Note: the PDK is modified. The flow below ran on ASAP7 with modified .lib files, in which the cells' delays, pin capacitances and power were randomly rescaled. The results are therefore not those of the original ASAP7. The other PDK files (.lef, .gds, wire RC) are unchanged.

**src/rtl/clk_div_gen_if.sv**
```systemverilog
// Configuration and clock-output bundle for clk_div_gen.
// master drives configuration/power-down; slave (the generator) returns ack, lock and clocks.
interface clk_div_gen_if #(
  parameter int NUM_OUT = 4,
  parameter int DIV_W   = 8
);
  logic                       PWRDWN;
  logic                       CFG_LOAD;
  logic [NUM_OUT*DIV_W-1:0]   CFG_DIV;
  logic [NUM_OUT*DIV_W-1:0]   CFG_PHASE;
  logic                       CFG_ACK;
  logic                       LOCKED;
  logic [NUM_OUT-1:0]         CLKOUT;
  logic [NUM_OUT-1:0]         CE;

  modport master (
    output PWRDWN, CFG_LOAD, CFG_DIV, CFG_PHASE,
    input  CFG_ACK, LOCKED, CLKOUT, CE
  );

  modport slave (
    input  PWRDWN, CFG_LOAD, CFG_DIV, CFG_PHASE,
    output CFG_ACK, LOCKED, CLKOUT, CE
  );
endinterface

```
**src/rtl/clk_div_gen.sv**
```systemverilog
// MMCM stand-in: NUM_OUT programmable divided clocks/enables behind a modelled lock delay.
// All outputs registered (1-cycle input-to-output latency); no backpressure, CFG_LOAD always accepted.
module clk_div_gen #(
  parameter int NUM_OUT     = 4,
  parameter int DIV_W       = 8,
  parameter int LOCK_CYCLES = 64
) (
  input  logic            CLKIN1,
  input  logic            RST,
  clk_div_gen_if.slave    bus
);

  localparam int LCW = (LOCK_CYCLES > 1) ? $clog2(LOCK_CYCLES) : 1;

  typedef enum logic {
    ST_WAIT = 1'b0,
    ST_RUN  = 1'b1
  } state_t;

  state_t              state, state_nx;
  logic [LCW-1:0]      lock_cnt, lock_cnt_nx;

  logic [DIV_W-1:0]    div_q   [NUM_OUT];
  logic [DIV_W-1:0]    div_nx  [NUM_OUT];
  logic [DIV_W-1:0]    ph_q    [NUM_OUT];
  logic [DIV_W-1:0]    ph_nx   [NUM_OUT];
  logic [DIV_W-1:0]    cnt     [NUM_OUT];
  logic [DIV_W-1:0]    cnt_nx  [NUM_OUT];

  logic [DIV_W-1:0]    d_eff   [NUM_OUT];
  logic [DIV_W-1:0]    ph_eff  [NUM_OUT];
  logic [DIV_W:0]      half    [NUM_OUT];
  logic [DIV_W-1:0]    cnt_adv [NUM_OUT];

  logic [NUM_OUT-1:0]  clkout_q, clkout_nx;
  logic [NUM_OUT-1:0]  ce_q, ce_nx;
  logic                locked_q, locked_nx;
  logic                ack_q, ack_nx;

  function automatic logic clk_of(input logic [DIV_W-1:0] c, input logic [DIV_W:0] h);
    return ({1'b0, c} < h);
  endfunction

  function automatic logic ce_of(input logic [DIV_W-1:0] c);
    return (c == '0);
  endfunction

  // Ratio 0 means 1; an out-of-range phase falls back to 0. Half is ceil(D/2).
  always_comb begin
    for (int i = 0; i < NUM_OUT; i++) begin
      d_eff[i]   = (div_q[i] == '0) ? DIV_W'(1) : div_q[i];
      ph_eff[i]  = (ph_q[i] < d_eff[i]) ? ph_q[i] : '0;
      half[i]    = ({1'b0, d_eff[i]} + (DIV_W+1)'(1)) >> 1;
      cnt_adv[i] = (cnt[i] == d_eff[i] - DIV_W'(1)) ? '0 : cnt[i] + DIV_W'(1);
    end
  end

  always_comb begin
    state_nx    = state;
    lock_cnt_nx = lock_cnt;
    div_nx      = div_q;
    ph_nx       = ph_q;
    cnt_nx      = cnt;
    clkout_nx   = clkout_q;
    ce_nx       = ce_q;
    locked_nx   = locked_q;
    ack_nx      = 1'b0;

    if (bus.CFG_LOAD) begin
      ack_nx = 1'b1;
      for (int i = 0; i < NUM_OUT; i++) begin
        div_nx[i] = bus.CFG_DIV[i*DIV_W +: DIV_W];
        ph_nx[i]  = bus.CFG_PHASE[i*DIV_W +: DIV_W];
      end
    end

    if (bus.CFG_LOAD || bus.PWRDWN) begin
      state_nx    = ST_WAIT;
      lock_cnt_nx = '0;
      clkout_nx   = '0;
      ce_nx       = '0;
      locked_nx   = 1'b0;
    end else begin
      case (state)
        ST_WAIT: begin
          clkout_nx = '0;
          ce_nx     = '0;
          locked_nx = 1'b0;
          if (lock_cnt == LCW'(LOCK_CYCLES - 1)) begin
            // All channels restart together here, which keeps them phase-aligned.
            state_nx  = ST_RUN;
            locked_nx = 1'b1;
            for (int i = 0; i < NUM_OUT; i++) begin
              cnt_nx[i]    = ph_eff[i];
              clkout_nx[i] = clk_of(ph_eff[i], half[i]);
              ce_nx[i]     = ce_of(ph_eff[i]);
            end
          end else begin
            lock_cnt_nx = lock_cnt + LCW'(1);
          end
        end
        ST_RUN: begin
          locked_nx = 1'b1;
          for (int i = 0; i < NUM_OUT; i++) begin
            cnt_nx[i]    = cnt_adv[i];
            clkout_nx[i] = clk_of(cnt_adv[i], half[i]);
            ce_nx[i]     = ce_of(cnt_adv[i]);
          end
        end
        default: begin
          state_nx    = ST_WAIT;
          lock_cnt_nx = '0;
        end
      endcase
    end
  end

  always_ff @(posedge CLKIN1 or posedge RST) begin
    if (RST) begin
      state    <= ST_WAIT;
      lock_cnt <= '0;
      for (int i = 0; i < NUM_OUT; i++) begin
        div_q[i] <= DIV_W'(1);
        ph_q[i]  <= '0;
        cnt[i]   <= '0;
      end
      clkout_q <= '0;
      ce_q     <= '0;
      locked_q <= 1'b0;
      ack_q    <= 1'b0;
    end else begin
      state    <= state_nx;
      lock_cnt <= lock_cnt_nx;
      div_q    <= div_nx;
      ph_q     <= ph_nx;
      cnt      <= cnt_nx;
      clkout_q <= clkout_nx;
      ce_q     <= ce_nx;
      locked_q <= locked_nx;
      ack_q    <= ack_nx;
    end
  end

  assign bus.CFG_ACK = ack_q;
  assign bus.LOCKED  = locked_q;
  assign bus.CLKOUT  = clkout_q;
  assign bus.CE      = ce_q;

  a_quiet_when_unlocked: assert property (@(posedge CLKIN1) disable iff (RST)
    !locked_q |-> (clkout_q == '0 && ce_q == '0));

  a_ack_unlocks: assert property (@(posedge CLKIN1) disable iff (RST)
    ack_q |-> !locked_q);

endmodule

```
**src/flat_wrapper.sv**
```systemverilog
// flat-port wrapper written by rule: the top's interface ports become plain ports
module clk_div_gen_flat 
#(
  parameter int NUM_OUT     = 4,
  parameter int DIV_W       = 8,
  parameter int LOCK_CYCLES = 64
)
  (CLKIN1, RST, bus_PWRDWN, bus_CFG_LOAD, bus_CFG_DIV, bus_CFG_PHASE, bus_CFG_ACK, bus_LOCKED, bus_CLKOUT, bus_CE);
  clk_div_gen_if #(.NUM_OUT(NUM_OUT), .DIV_W(DIV_W)) bus_i ();
  input  logic CLKIN1;
  input  logic RST;
  input wire logic [$bits(bus_i.PWRDWN)-1:0] bus_PWRDWN;
  input wire logic [$bits(bus_i.CFG_LOAD)-1:0] bus_CFG_LOAD;
  input wire logic [$bits(bus_i.CFG_DIV)-1:0] bus_CFG_DIV;
  input wire logic [$bits(bus_i.CFG_PHASE)-1:0] bus_CFG_PHASE;
  output wire logic [$bits(bus_i.CFG_ACK)-1:0] bus_CFG_ACK;
  output wire logic [$bits(bus_i.LOCKED)-1:0] bus_LOCKED;
  output wire logic [$bits(bus_i.CLKOUT)-1:0] bus_CLKOUT;
  output wire logic [$bits(bus_i.CE)-1:0] bus_CE;
  assign bus_i.PWRDWN = bus_PWRDWN;
  assign bus_i.CFG_LOAD = bus_CFG_LOAD;
  assign bus_i.CFG_DIV = bus_CFG_DIV;
  assign bus_i.CFG_PHASE = bus_CFG_PHASE;
  assign bus_CFG_ACK = bus_i.CFG_ACK;
  assign bus_LOCKED = bus_i.LOCKED;
  assign bus_CLKOUT = bus_i.CLKOUT;
  assign bus_CE = bus_i.CE;
  clk_div_gen #(.NUM_OUT(NUM_OUT), .DIV_W(DIV_W), .LOCK_CYCLES(LOCK_CYCLES)) u_core (.CLKIN1(CLKIN1), .RST(RST), .bus(bus_i));
endmodule
```
**config.mk**
```make
export PLATFORM = asap7
export DESIGN_NAME = clk_div_gen_flat
export DESIGN_NICKNAME = d
export VERILOG_FILES = /design/src/rtl/clk_div_gen_if.sv /design/src/rtl/clk_div_gen.sv /design/src/flat_wrapper.sv
export SDC_FILE = /design/constraint.sdc
export NUM_CORES = 1
export LEC_CHECK = 0
export BC_NLDM_LIB_FILES = /design/modified/asap7sc7p5t_AO_RVT_FF_nldm_211120.lib /design/modified/asap7sc7p5t_INVBUF_RVT_FF_nldm_220122.lib /design/modified/asap7sc7p5t_OA_RVT_FF_nldm_211120.lib /design/modified/asap7sc7p5t_SIMPLE_RVT_FF_nldm_211120.lib /design/modified/asap7sc7p5t_SEQ_RVT_FF_nldm_220123.lib
export BUFFER_PORTS_ARGS = -buffer_cell BUFx2_ASAP7_75t_R
export CAP_MARGIN = 10
export CELL_PAD_IN_SITES_DETAIL_PLACEMENT = 0
export CELL_PAD_IN_SITES_GLOBAL_PLACEMENT = 1
export CORE_ASPECT_RATIO = 2
export CORE_UTILIZATION = 45
export CORNER = BC
export DETAILED_ROUTE_END_ITERATION = 8
export GPL_TIMING_DRIVEN = 0
export PLACE_DENSITY_LB_ADDON = 0.1
export SLEW_MARGIN = 25
export SYNTH_ARGS = -nofsm -noshare
export SYNTH_HDL_FRONTEND = slang
export SYNTH_SLANG_ARGS = --single-unit
```
**constraint.sdc**
```tcl
# times in ps, capacitances in fF
create_clock -name CLKIN1 -period 280 [get_ports CLKIN1]
set_input_delay 14 -clock CLKIN1 [delete_from_list [all_inputs] [get_ports CLKIN1]]
set_output_delay 14 -clock CLKIN1 [all_outputs]
set_load 1 [all_outputs]
```
**asap7_excerpts/config.mk**
```make
# Excerpt of asap7/config.mk
# A value set with ?= is a default, which the design's own settings replace.
export DONT_USE_CELLS          = *x1p*_ASAP7* *xp*_ASAP7*
export DONT_USE_CELLS          += SDF* ICG*
export IO_PLACER_H             ?= M4
export IO_PLACER_V             ?= M5
export MIN_ROUTING_LAYER       ?= M2
export MIN_CLK_ROUTING_LAYER   ?= M4
export MAX_ROUTING_LAYER       ?= M7
```
**asap7_excerpts/tech.lef**
```lef
# Excerpt of asap7/lef/asap7_tech_1x_201209.lef
LAYER M1
  TYPE ROUTING ;
  DIRECTION VERTICAL ;
  PITCH 0.036 ;
  WIDTH 0.018 ;
END M1
LAYER M2
  TYPE ROUTING ;
  DIRECTION HORIZONTAL ;
  WIDTH 0.018 ;
  PITCH 0.045 0.036 ;
END M2
LAYER M3
  TYPE ROUTING ;
  DIRECTION VERTICAL ;
  PITCH 0.036 ;
  WIDTH 0.018 ;
END M3
LAYER M4
  TYPE ROUTING ;
  DIRECTION HORIZONTAL ;
  PITCH 0.048 ;
  WIDTH 0.024 ;
END M4
LAYER M5
  TYPE ROUTING ;
  DIRECTION VERTICAL ;
  PITCH 0.048 ;
  WIDTH 0.024 ;
END M5
LAYER M6
  TYPE ROUTING ;
  DIRECTION HORIZONTAL ;
  PITCH 0.064 ;
  WIDTH 0.032 ;
END M6
LAYER M7
  TYPE ROUTING ;
  DIRECTION VERTICAL ;
  PITCH 0.064 ;
  WIDTH 0.032 ;
  TYPE ROUTING ;
  DIRECTION VERTICAL ;
END M7
# Excerpt of asap7/lef/asap7sc7p5t_28_R_1x_220121a.lef
SITE asap7sc7p5t
  CLASS CORE ;
  SIZE 0.054 BY 0.270 ;
END asap7sc7p5t
```
**asap7_excerpts/setRC.tcl**
```tcl
# Excerpt of asap7/setRC.tcl
# kohm/um and fF/um, for estimates until the routed wires are extracted.
set_layer_rc -layer M2 -resistance 4.62311E-02 -capacitance 1.84542E-01
set_layer_rc -layer M3 -resistance 3.63251E-02 -capacitance 1.53955E-01
set_layer_rc -layer M4 -resistance 2.03083E-02 -capacitance 1.89434E-01
set_layer_rc -layer M5 -resistance 1.93005E-02 -capacitance 1.71593E-01
set_layer_rc -layer M6 -resistance 1.18619E-02 -capacitance 1.76146E-01
set_layer_rc -layer M7 -resistance 1.25311E-02 -capacitance 1.47030E-01
set_wire_rc -signal -resistance 3.23151E-02 -capacitance 1.73323E-01
set_wire_rc -clock -resistance 5.13971E-02 -capacitance 1.44549E-01
```
**asap7_excerpts/modified/cells.lib**
```liberty
/* modified .lib (not the original values) */
/* An excerpt, not the whole library; the values are the modified ones that the flow read. It holds,
   for a selection of cell families, the type with the most instances after synthesis. It also
   covers part of the worst setup path after layout. Some of that path's arcs have their delay
   table, with only the index points near the path's slews and loads. Where several tables fit an
   arc's edges, the slowest sets its delay; tables that set no delay on this path are left out. The
   other tables are samples, cut to their first index points. Units and nominal conditions, the same
   in each file, are given once. Everything else is left out. */
/* /design/modified/asap7sc7p5t_AO_RVT_FF_nldm_211120.lib (modified) */
library (asap7sc7p5t_AO_RVT_FF_nldm_211120) {
  delay_model : table_lookup;
  capacitive_load_unit (1,ff);
  leakage_power_unit : "1pW";
  time_unit : "1ps";
  voltage_unit : "1V";
  input_threshold_pct_fall : 50;
  input_threshold_pct_rise : 50;
  nom_voltage : 0.77;
  output_threshold_pct_fall : 50;
  output_threshold_pct_rise : 50;
  slew_lower_threshold_pct_fall : 10;
  slew_lower_threshold_pct_rise : 10;
  slew_upper_threshold_pct_fall : 90;
  slew_upper_threshold_pct_rise : 90;
  lu_table_template (delay_template_7x7_x1) {
    variable_1 : input_net_transition;
    variable_2 : total_output_net_capacitance;
  }
  cell (AO21x1_ASAP7_75t_R) {
    area : 0.08748;
    leakage_power () {
      value : 62.3315;
    }
    pin (Y) {
      direction : output;
      function : "(A1 * A2) + (B)";
      max_capacitance : 46.08;
    }
    pin (A1) {
      direction : input;
      capacitance : 0.527007;
    }
    pin (A2) {
      direction : input;
      capacitance : 0.539047;
    }
    pin (B) {
      direction : input;
      capacitance : 0.539294;
    }
  }
  cell (AOI22x1_ASAP7_75t_R) {
    area : 0.1458;
    pin (Y) {
      direction : output;
      function : "(!A1 * !B1) + (!A1 * !B2) + (!A2 * !B1) + (!A2 * !B2)";
      max_capacitance : 46.08;
      timing () {
        related_pin : "B1";
        timing_sense : negative_unate;
        timing_type : combinational;
        when : "(!A1 * A2 * B2)";
        cell_rise (delay_template_7x7_x1) {
          index_1 ("5, 10");
          index_2 ("0.72, 1.44");
          values ( \
            "5.41855, 6.49704", \
            "6.13483, 7.2163" \
          );
        }
      }
    }
    pin (A1) {
      direction : input;
      capacitance : 1.01907;
    }
    pin (A2) {
      direction : input;
      capacitance : 1.13472;
    }
    pin (B1) {
      direction : input;
      capacitance : 0.937711;
    }
    pin (B2) {
      direction : input;
      capacitance : 1.06128;
    }
  }
}
/* /design/modified/asap7sc7p5t_INVBUF_RVT_FF_nldm_220122.lib (modified) */
library (asap7sc7p5t_INVBUF_RVT_FF_nldm_211120) {
  lu_table_template (delay_template_7x7_x1) {
    variable_1 : input_net_transition;
    variable_2 : total_output_net_capacitance;
  }
  cell (BUFx2_ASAP7_75t_R) {
    area : 0.0729;
    leakage_power () {
      value : 58.2757;
    }
    pin (Y) {
      direction : output;
      function : "A";
      max_capacitance : 92.16;
    }
    pin (A) {
      direction : input;
      capacitance : 0.461634;
    }
  }
  cell (BUFx6f_ASAP7_75t_R) {
    area : 0.1458;
    pin (Y) {
      direction : output;
      function : "A";
      max_capacitance : 184.32;
      timing () {
        related_pin : "A";
        timing_sense : positive_unate;
        timing_type : combinational;
        cell_rise (delay_template_7x7_x1) {
          index_1 ("10, 20, 40");
          index_2 ("2.88, 5.76, 11.52");
          values ( \
            "10.5868, 11.9896, 14.4066", \
            "12.691, 14.1101, 16.5375", \
            "15.5738, 17.0326, 19.5209" \
          );
        }
      }
    }
    pin (A) {
      direction : input;
      capacitance : 1.06653;
    }
  }
  cell (INVx1_ASAP7_75t_R) {
    area : 0.04374;
    leakage_power () {
      value : 42.7272;
    }
    pin (Y) {
      direction : output;
      function : "!A";
      max_capacitance : 46.08;
      timing () {
        related_pin : "A";
        timing_sense : negative_unate;
        timing_type : combinational;
        cell_rise (delay_template_7x7_x1) {
          index_1 ("5, 10");
          index_2 ("0.72, 1.44, 2.88");
          values ( \
            "4.94214, 6.82132, 10.5011", \
            "6.34855, 8.42151, 12.0847" \
          );
        }
      }
    }
    pin (A) {
      direction : input;
      capacitance : 0.642693;
    }
  }
}
/* /design/modified/asap7sc7p5t_OA_RVT_FF_nldm_211120.lib (modified) */
library (asap7sc7p5t_OA_RVT_FF_nldm_211120) {
  lu_table_template (delay_template_7x7_x1) {
    variable_1 : input_net_transition;
    variable_2 : total_output_net_capacitance;
  }
  power_lut_template (power_template_7x7_x1) {
    variable_1 : input_transition_time;
    variable_2 : total_output_net_capacitance;
  }
  cell (OA21x2_ASAP7_75t_R) {
    area : 0.10206;
    leakage_power () {
      value : 98.2662;
    }
    pin (Y) {
      direction : output;
      function : "(A1 * B) + (A2 * B)";
      max_capacitance : 92.16;
      timing () {
        related_pin : "A2";
        timing_sense : positive_unate;
        timing_type : combinational;
        cell_rise (delay_template_7x7_x1) {
          index_1 ("5, 10");
          index_2 ("1.44, 2.88, 5.76");
          values ( \
            "10.4979, 12.2501, 15.266", \
            "11.4489, 13.2008, 16.2134" \
          );
        }
      }
      internal_power () {
        related_pin : "B";
        when : "(!A1 * A2)";
        rise_power (power_template_7x7_x1) {
          index_1 ("5, 10, 20");
          index_2 ("1.44, 2.88");
          values ( \
            "0.172458, 0.180439", \
            "0.167772, 0.175223", \
            "0.163994, 0.169326" \
          );
        }
      }
    }
    pin (A1) {
      direction : input;
      capacitance : 0.500869;
    }
    pin (A2) {
      direction : input;
      capacitance : 0.525277;
    }
    pin (B) {
      direction : input;
      capacitance : 0.51542;
    }
  }
}
/* /design/modified/asap7sc7p5t_SIMPLE_RVT_FF_nldm_211120.lib (modified) */
library (asap7sc7p5t_SIMPLE_RVT_FF_nldm_250407) {
  lu_table_template (delay_template_7x7) {
    variable_1 : input_net_transition;
    variable_2 : total_output_net_capacitance;
  }
  power_lut_template (power_template_7x7) {
    variable_1 : input_transition_time;
    variable_2 : total_output_net_capacitance;
  }
  cell (AND4x1_ASAP7_75t_R) {
    area : 0.10206;
    cell_leakage_power : 48.6792;
    leakage_power () {
      value : 48.6792;
    }
    pin (Y) {
      direction : output;
      function : "(A * B * C * D)";
      max_capacitance : 46.08;
    }
    pin (A) {
      direction : input;
      capacitance : 0.69047;
    }
    pin (B) {
      direction : input;
      capacitance : 0.644552;
    }
    pin (C) {
      direction : input;
      capacitance : 0.642717;
    }
    pin (D) {
      direction : input;
      capacitance : 0.661559;
    }
  }
  cell (AND4x2_ASAP7_75t_R) {
    area : 0.11664;
    pin (Y) {
      direction : output;
      function : "(A * B * C * D)";
      max_capacitance : 92.16;
      timing () {
        related_pin : "D";
        timing_sense : positive_unate;
        timing_type : combinational;
        cell_rise (delay_template_7x7) {
          index_1 ("5, 10, 20");
          index_2 ("5.76, 11.52");
          values ( \
            "19.8879, 25.0054", \
            "20.2428, 25.3607", \
            "20.8366, 25.955" \
          );
        }
      }
    }
    pin (A) {
      direction : input;
      capacitance : 0.68969;
    }
    pin (B) {
      direction : input;
      capacitance : 0.644324;
    }
    pin (C) {
      direction : input;
      capacitance : 0.641935;
    }
    pin (D) {
      direction : input;
      capacitance : 0.660553;
    }
  }
  cell (MAJx2_ASAP7_75t_R) {
    area : 0.13122;
    cell_leakage_power : 131.059;
    leakage_power () {
      value : 131.059;
    }
    pin (Y) {
      direction : output;
      function : "(A * B) + (A * C) + (B * C)";
      max_capacitance : 92.16;
      timing () {
        related_pin : "A";
        timing_sense : positive_unate;
        timing_type : combinational;
        cell_rise (delay_template_7x7) {
          index_1 ("5, 10");
          index_2 ("1.44, 2.88");
          values ( \
            "11.5546, 13.3423", \
            "12.5588, 14.3437" \
          );
        }
      }
    }
    pin (A) {
      direction : input;
      capacitance : 0.541273;
    }
    pin (B) {
      direction : input;
      capacitance : 1.02557;
    }
    pin (C) {
      direction : input;
      capacitance : 0.883189;
    }
  }
  cell (NAND2x1_ASAP7_75t_R) {
    area : 0.08748;
    cell_leakage_power : 104.423;
    leakage_power () {
      value : 104.423;
    }
    pin (Y) {
      direction : output;
      function : "(!A) + (!B)";
      max_capacitance : 46.08;
      timing () {
        related_pin : "A";
        timing_sense : negative_unate;
        timing_type : combinational;
        cell_rise (delay_template_7x7) {
          index_1 ("5, 10");
          index_2 ("0.72, 1.44, 2.88");
          values ( \
            "4.18767, 5.26889, 7.37062", \
            "5.07275, 6.16043, 8.27647" \
          );
        }
      }
      internal_power () {
        related_pin : "B";
        rise_power (power_template_7x7) {
          index_1 ("5, 10");
          index_2 ("0.72, 1.44");
          values ( \
            "0.217553, 0.237856", \
            "0.198421, 0.216036" \
          );
        }
      }
    }
    pin (A) {
      direction : input;
      capacitance : 1.04661;
    }
    pin (B) {
      direction : input;
      capacitance : 1.04813;
    }
  }
  cell (NOR2x1_ASAP7_75t_R) {
    area : 0.08748;
    cell_leakage_power : 40.8269;
    leakage_power () {
      value : 40.8269;
    }
    pin (Y) {
      direction : output;
      function : "(!A * !B)";
      max_capacitance : 46.08;
      timing () {
        related_pin : "A";
        timing_sense : negative_unate;
        timing_type : combinational;
        cell_rise (delay_template_7x7) {
          index_1 ("5, 10, 20");
          index_2 ("0.72, 1.44, 2.88");
          values ( \
            "6.38392, 8.16131, 11.6376", \
            "7.53061, 9.36473, 12.8585", \
            "9.00791, 11.1947, 15.0768" \
          );
        }
      }
    }
    pin (A) {
      direction : input;
      capacitance : 0.81708;
    }
    pin (B) {
      direction : input;
      capacitance : 0.828143;
    }
  }
  cell (OR3x1_ASAP7_75t_R) {
    area : 0.08748;
    cell_leakage_power : 50.2366;
    leakage_power () {
      value : 50.2366;
    }
    pin (Y) {
      direction : output;
      function : "(A) + (B) + (C)";
      max_capacitance : 46.08;
    }
    pin (A) {
      direction : input;
      capacitance : 0.751749;
    }
    pin (B) {
      direction : input;
      capacitance : 0.705165;
    }
    pin (C) {
      direction : input;
      capacitance : 0.743208;
    }
  }
  cell (OR5x1_ASAP7_75t_R) {
    area : 0.11664;
    pin (Y) {
      direction : output;
      function : "(A) + (B) + (C) + (D) + (E)";
      max_capacitance : 46.08;
      timing () {
        related_pin : "E";
        timing_sense : positive_unate;
        timing_type : combinational;
        cell_fall (delay_template_7x7) {
          index_1 ("5, 10, 20");
          index_2 ("2.88, 5.76, 11.52");
          values ( \
            "29.8762, 36.2519, 47.3009", \
            "30.5052, 36.8761, 47.9254", \
            "31.5925, 37.9538, 49.0037" \
          );
        }
      }
    }
    pin (A) {
      direction : input;
      capacitance : 0.652441;
    }
    pin (B) {
      direction : input;
      capacitance : 0.60085;
    }
    pin (C) {
      direction : input;
      capacitance : 0.598545;
    }
    pin (D) {
      direction : input;
      capacitance : 0.599012;
    }
    pin (E) {
      direction : input;
      capacitance : 0.645896;
    }
  }
  cell (TIEHIx1_ASAP7_75t_R) {
    area : 0.04374;
    cell_leakage_power : 0.657283;
    leakage_power () {
      value : 0.657283;
    }
    pin (H) {
      direction : output;
      function : "1";
    }
  }
  cell (XNOR2x2_ASAP7_75t_R) {
    area : 0.16038;
    cell_leakage_power : 123.492;
    leakage_power () {
      value : 123.492;
    }
    pin (Y) {
      direction : output;
      function : "(A * B) + (!A * !B)";
      max_capacitance : 92.16;
      timing () {
        related_pin : "B";
        timing_sense : negative_unate;
        timing_type : combinational;
        when : "!A";
        cell_fall (delay_template_7x7) {
          index_1 ("5, 10");
          index_2 ("1.44, 2.88");
          values ( \
            "18.1744, 20.0945", \
            "19.0625, 20.9788" \
          );
        }
      }
    }
    pin (A) {
      direction : input;
      capacitance : 0.984838;
    }
    pin (B) {
      direction : input;
      capacitance : 0.923049;
    }
  }
}
/* /design/modified/asap7sc7p5t_SEQ_RVT_FF_nldm_220123.lib (modified) */
library (asap7sc7p5t_SEQ_RVT_FF_nldm_220123) {
  lu_table_template (delay_template_7x7) {
    variable_1 : input_net_transition;
    variable_2 : total_output_net_capacitance;
  }
  power_lut_template (passive_power_template_7x1) {
    variable_1 : input_transition_time;
  }
  cell (DFFASRHQNx1_ASAP7_75t_R) {
    area : 0.37908;
    leakage_power () {
      value : 152.537;
    }
    pin (QN) {
      direction : output;
      function : "IQN";
      max_capacitance : 46.08;
      timing () {
        related_pin : "CLK";
        timing_sense : non_unate;
        timing_type : rising_edge;
        cell_rise (delay_template_7x7) {
          index_1 ("10, 20");
          index_2 ("0.72, 1.44, 2.88");
          values ( \
            "30.7672, 33.6008, 38.2667", \
            "32.9334, 35.7674, 40.4329" \
          );
        }
      }
    }
    pin (CLK) {
      direction : input;
      capacitance : 0.457868;
      internal_power () {
        when : "(!D * !RESETN * !SETN * !QN)";
        rise_power (passive_power_template_7x1) {
          index_1 ("5, 10");
          values ( \
            "0.45492, 0.448338" \
          );
        }
      }
    }
    pin (D) {
      direction : input;
      capacitance : 0.56732;
    }
    pin (RESETN) {
      direction : input;
      capacitance : 0.730647;
    }
    pin (SETN) {
      direction : input;
      capacitance : 1.05966;
    }
    ff (IQN,IQNN) {
      clear : "!SETN";
      clocked_on : "CLK";
      next_state : "!D";
      preset : "!RESETN";
    }
  }
}
```
# results with the modified .lib
* The excerpt's cells in the synthesized netlist *
instances and area
  library cell      number  area of all instances (um^2)
  INVx1             121     5.293
  OA21x2            114     11.635
  DFFASRHQNx1       112     42.457
  NAND2x1           109     9.535
  BUFx2             90      6.561
  AO21x1            88      7.698
  OR3x1             61      5.336
  XNOR2x2           59      9.462
  AND4x1            35      3.572
  NOR2x1            35      3.062
  MAJx2             11      1.443
  OR5x1             11      1.283
  AOI22x1           8       1.166
  BUFx6f            2       0.292
  AND4x2            1       0.117
  TIEHIx1           1       0.044
  other types (29)  325     39.264
  all cells         1183    148.220

* Worst setup path after layout, arc by arc *
Loads are pin plus wire capacitance. Wire resistance can move a delay away from a plain table lookup.

launch
  path type = flip-flop to flip-flop
  clock arrival at the launching flip-flop = 36.1 ps

arcs
  library cell  timing arc  transitions   input wire delay (ps)  slew at the input (ps)  load capacitance (fF)  cell delay (ps)
  DFFASRHQNx1   CLK to QN   rise to rise  0.0                    14.7                    1.25                   33.8
  BUFx6f        A to Y      rise to rise  0.1                    13.5                    10.72                  13.7
  AND4x2        D to Y      rise to rise  2.5                    15.0                    6.22                   20.7
  OA31x2        A1 to Y     rise to rise  0.8                    15.8                    1.10                   16.1
  XNOR2x2       B to Y      rise to fall  0.1                    6.0                     0.69                   17.3
  OR5x1         C to Y      fall to fall  0.1                    4.9                     0.86                   22.7
  OR5x1         E to Y      fall to fall  0.1                    9.0                     2.95                   30.4
  BUFx6f        A to Y      fall to fall  0.3                    17.7                    8.66                   15.1
  AO21x1        B to Y      fall to fall  1.2                    10.5                    0.49                   9.0
  AO221x1       A2 to Y     fall to fall  0.0                    3.5                     0.98                   12.6
  AOI22x1       B1 to Y     fall to rise  0.0                    5.8                     0.65                   5.4
  OA211x2       A2 to Y     rise to rise  0.0                    7.3                     1.22                   13.1
  OA21x2        A2 to Y     rise to rise  0.2                    6.7                     0.64                   9.8

at the end point
  arrival = 261.4 ps
  data required time = 304.5 ps
  slack = 43.1 ps

# results with the modified .lib
==> results.cfg <==
[power_and_ir_drop]
p_leak_nw = 84.8
ir_drop_mv = 3.64
powerDensity_nw_per_um2 = 11100

[timing]
setup_viol = 0
rsz0062_at_grt = no
hold_viol_final = 0
tightest_slew_ps = 81.1
finalSetupTns_ps = 0
slew_headroom_pct = 74.7
finalClockSkew_ps = 3.74
post-route-period-util_pct = 84.6
layout_setup_ws_ps = 43.1
drv_slew = 0
finalCriticalPeriod_ps = 237
holdWs_ps = 2.59
max_freq_ghz = 4.22

[clock_network]
clockBufferDepth = 2
clkLatencyLatePin_ps = 38
cts_max_level = 3
clkSinkCount = 112
tritoncts = built
cts-root-buf = BUFx8
clk_transition_reported_paths_ps = 15
cts_setup_buffers = 0
cts_buffers = 9
postCtsResizedCells = 0

[setup_path]
arrival_ps = 261
worstSetupPathType = flop to flop
crit_path_max_fanout = 10
crit_path_start_kind = flop
cp.required_ps = 304
worstPathCellList = BUFx6f, AND4x2, OA31x2, XNOR2x2, OR5x1, OR5x1, BUFx6f, AO21x1, AO221x1, AOI22x1, OA211x2, OA21x2
r2r_slack_ps = 43
crit_path_max_incr_delay_ps = 34
cp_slowest_cell = DFFASRHQNx1
endpoint_kind = flop

[die]
die_y_um = 27.7
std_cell_rows = 94
start_util_pct = 45.6
core_area_um2 = 325
die_x_um = 14.8
boundaryPins = 78
die_area_um2 = 410

[logic_synthesis]
syn_avg_cell_area_um2 = 0.125
synth_area_leaders = DFFASRHQNx1, OA21x2, NAND2x1
yosys.area.top_type_share_pct = 28.6
yosysTopAreaCell = DFFASRHQNx1
ys_ff_latch = 112
ys_types = 45
netlist_area_um2 = 148
ys_seq_area_share_pct = 28.6
yosysWarnings = 1
synthCells = 1183

[placed_design]
port_buffers = 77
dp_cells = 1561
hpwl_um = 3060
place_ws_ps = 47.9
routabilityCongestion = 0.577

[grt]
grt_max_degree = 49
grt_overflow = 0
m4_usage_pct = 1.51
m2_usage_pct = 21.8
grt.busiest_layer = M3
gr-usage-m3_pct = 29.1
grt_pass1_vias = 11541
gr-usage-all-layers_pct = 11.6
grt_pass1_wl_um = 6030

[routing]
drc_errors = 0
post_drt_via_cell_ratio = 7.10
wl_um = 3940
wl_per_cell_um = 2.30
routed-via-count = 12144
dr.pass1.iters = 5
ant_nets = 0
drt-initial-drc-count = 278

[cells_and_area]
final_util_pct = 54.5
layout-drive-gt1-share_pct = 42.8
num-nets-final = 1585
area_delta_synth_final_pct = 19.4
antenna_cells = 0
fill_cells = 1906
fin_cells = 1710

[run_status]
outcome = finished, final reports clean

[run]
maxCapViolCount = 0

[hold_path]
hp-class = input port to flop
==> placed cells by master (no fill, tap or decap), drive strengths merged, types with 8 or more instances in the layout <==
master,synthesis,routed
AO22,21,21
OR3,61,61
OR5,11,11
DFFASRHQN,112,112
INV,121,126
XNOR2,61,61
MAJ,11,11
AOI21,21,21
OA21,114,114
AO21,88,88
XOR2,25,25
AO32,22,22
OR4,20,20
OAI22,8,8
NOR2,35,35
AO221,11,11
AND2,29,29
AOI22,8,8
OA22,10,10
TIEHI,1,112
OAI21,25,25
AND4,36,36
OA211,19,19
NAND2,109,109
OR2,28,28
AND3,34,34
BUF,105,327
==> cell usage after synthesis <==
cell,count
NAND3x1,4
BUFx3,10
MAJx2,11
INVx1,121
AND5x1,5
AO221x1,11
OA211x2,19
OR4x1,20
AOI221x1,1
OA222x2,4
OA21x2,114
BUFx4f,3
XNOR2x1,2
AO22x1,21
NOR2x1,35
NAND2x1,109
XOR2x2,25
OA33x2,3
OA22x2,10
AO33x2,1
AO211x2,2
AND3x1,34
OAI21x1,25
BUFx6f,2
OAI22x1,8
AND4x2,1
OR5x1,11
BUFx2,90
NOR3x1,3
AND4x1,35
AOI21x1,21
AO222x2,4
OA31x2,4
OR2x2,27
AOI22x1,8
DFFASRHQNx1,112
AO31x2,4
OR2x4,1
OR3x1,61
AO32x1,22
AND2x2,29
AOI211x1,2
TIEHIx1,1
AO21x1,88
XNOR2x2,59
==> area by class of cell <==
class | count | area [um^2] | share of cell area, %
Multi-Input combinational cell | 844 | 92.3 | 52.2
Inverter | 121 | 5.32 | 3.01
Clock buffer | 10 | 1.69 | 0.955
Timing Repair Buffer | 212 | 16.0 | 9.01
Sequential cell | 112 | 42.5 | 24.0
Tie cell | 112 | 4.90 | 2.77
Clock inverter | 6 | 0.816 | 0.461
Tap cell | 188 | 5.48 | 3.10
Buffer | 105 | 8.08 | 4.56
==> state kept, by name, indices dropped and copies added (netlist names) <==
register,flops
u_core.bus.CE,4
u_core.bus.CFG_ACK,1
u_core.bus.CLKOUT,4
u_core.bus.LOCKED,1
u_core.cnt,32
u_core.div_q,32
u_core.lock_cnt,6
u_core.ph_q,32
==> metrics by stage <==
stage / cell area (um^2) / power (mW)
3_3_place_gp: 164 / 1.51
5_1_grt: 177 / 2.03
4_1_cts: 177 / 1.98
2_1_floorplan: 153 / 1.41
6_report: 177 / 1.97
3_5_place_dp: 165 / 1.51
==> final timing paths <==
| path | start | depth (start not counted) | endpoint |
|---|---|---|---|
| max in group asynchronous | RST | 6 | u_core.cnt[21] |
| hold reg to reg | u_core.lock_cnt[5] | 1 | u_core.lock_cnt[5] |
| min in group asynchronous | RST | 4 | u_core.div_q[15] |
| hold / removal | bus_CFG_LOAD | 3 | u_core.bus.CFG_ACK |
| setup / recovery | u_core.div_q[30] | 12 | u_core.bus.CLKOUT[0] |
| setup reg to reg | u_core.div_q[30] | 12 | u_core.bus.CLKOUT[0] |
==> repair_timing <==
action | in CTS | in global routing
setup endpoints to repair | 0 | 0
hold buffers | 133 | 0
hold endpoints to repair | 96 | 0
==> report_power, final <==
part,switching (mW),internal [mW],leakage [nW]
clock,0.225,0.200,1.60
sequential,0.0283,0.692,10.5
combinational,0.394,0.431,72.8
total,0.648,1.32,84.8
==> worst max-delay path: cells and delay by family, from the launching register on <==
family,cells,cell delay [ps]
xor gates and xnor gates,1,17
and+or+nand+nor,3,74
buffers and inverters,2,29
AOI/OAI and AO/OA,6,66
DFF,1,34
==> cell families (layout without fill, tap and decap cells) <==
| group | after synthesis | count (layout) | synth area share, % |
|---|---|---|---|
| xor+xnor | 86 | 86 | 9.33 |
| simple gates | 375 | 375 | 23.4 |
| flops | 112 | 112 | 28.6 |
| other cells | 1 | 112 | 0.0295 |
| buf+inv | 226 | 454 | 9.02 |
| fa+ha+maj | 11 | 11 | 0.974 |
| compound gates | 372 | 372 | 28.6 |
==> metal layers <==
layer | routed length (um) | share of wire (%) | vias to the layer above
M7 | 0 | 0 | -
M6 | 0 | 0 | 0
M5 | 98 | 2.5 | 0
M4 | 189 | 4.8 | 64
M3 | 2330 | 59 | 496
M2 | 1320 | 34 | 6878
M1 | - | - | 4706
(Power assumes the default switching activity.)
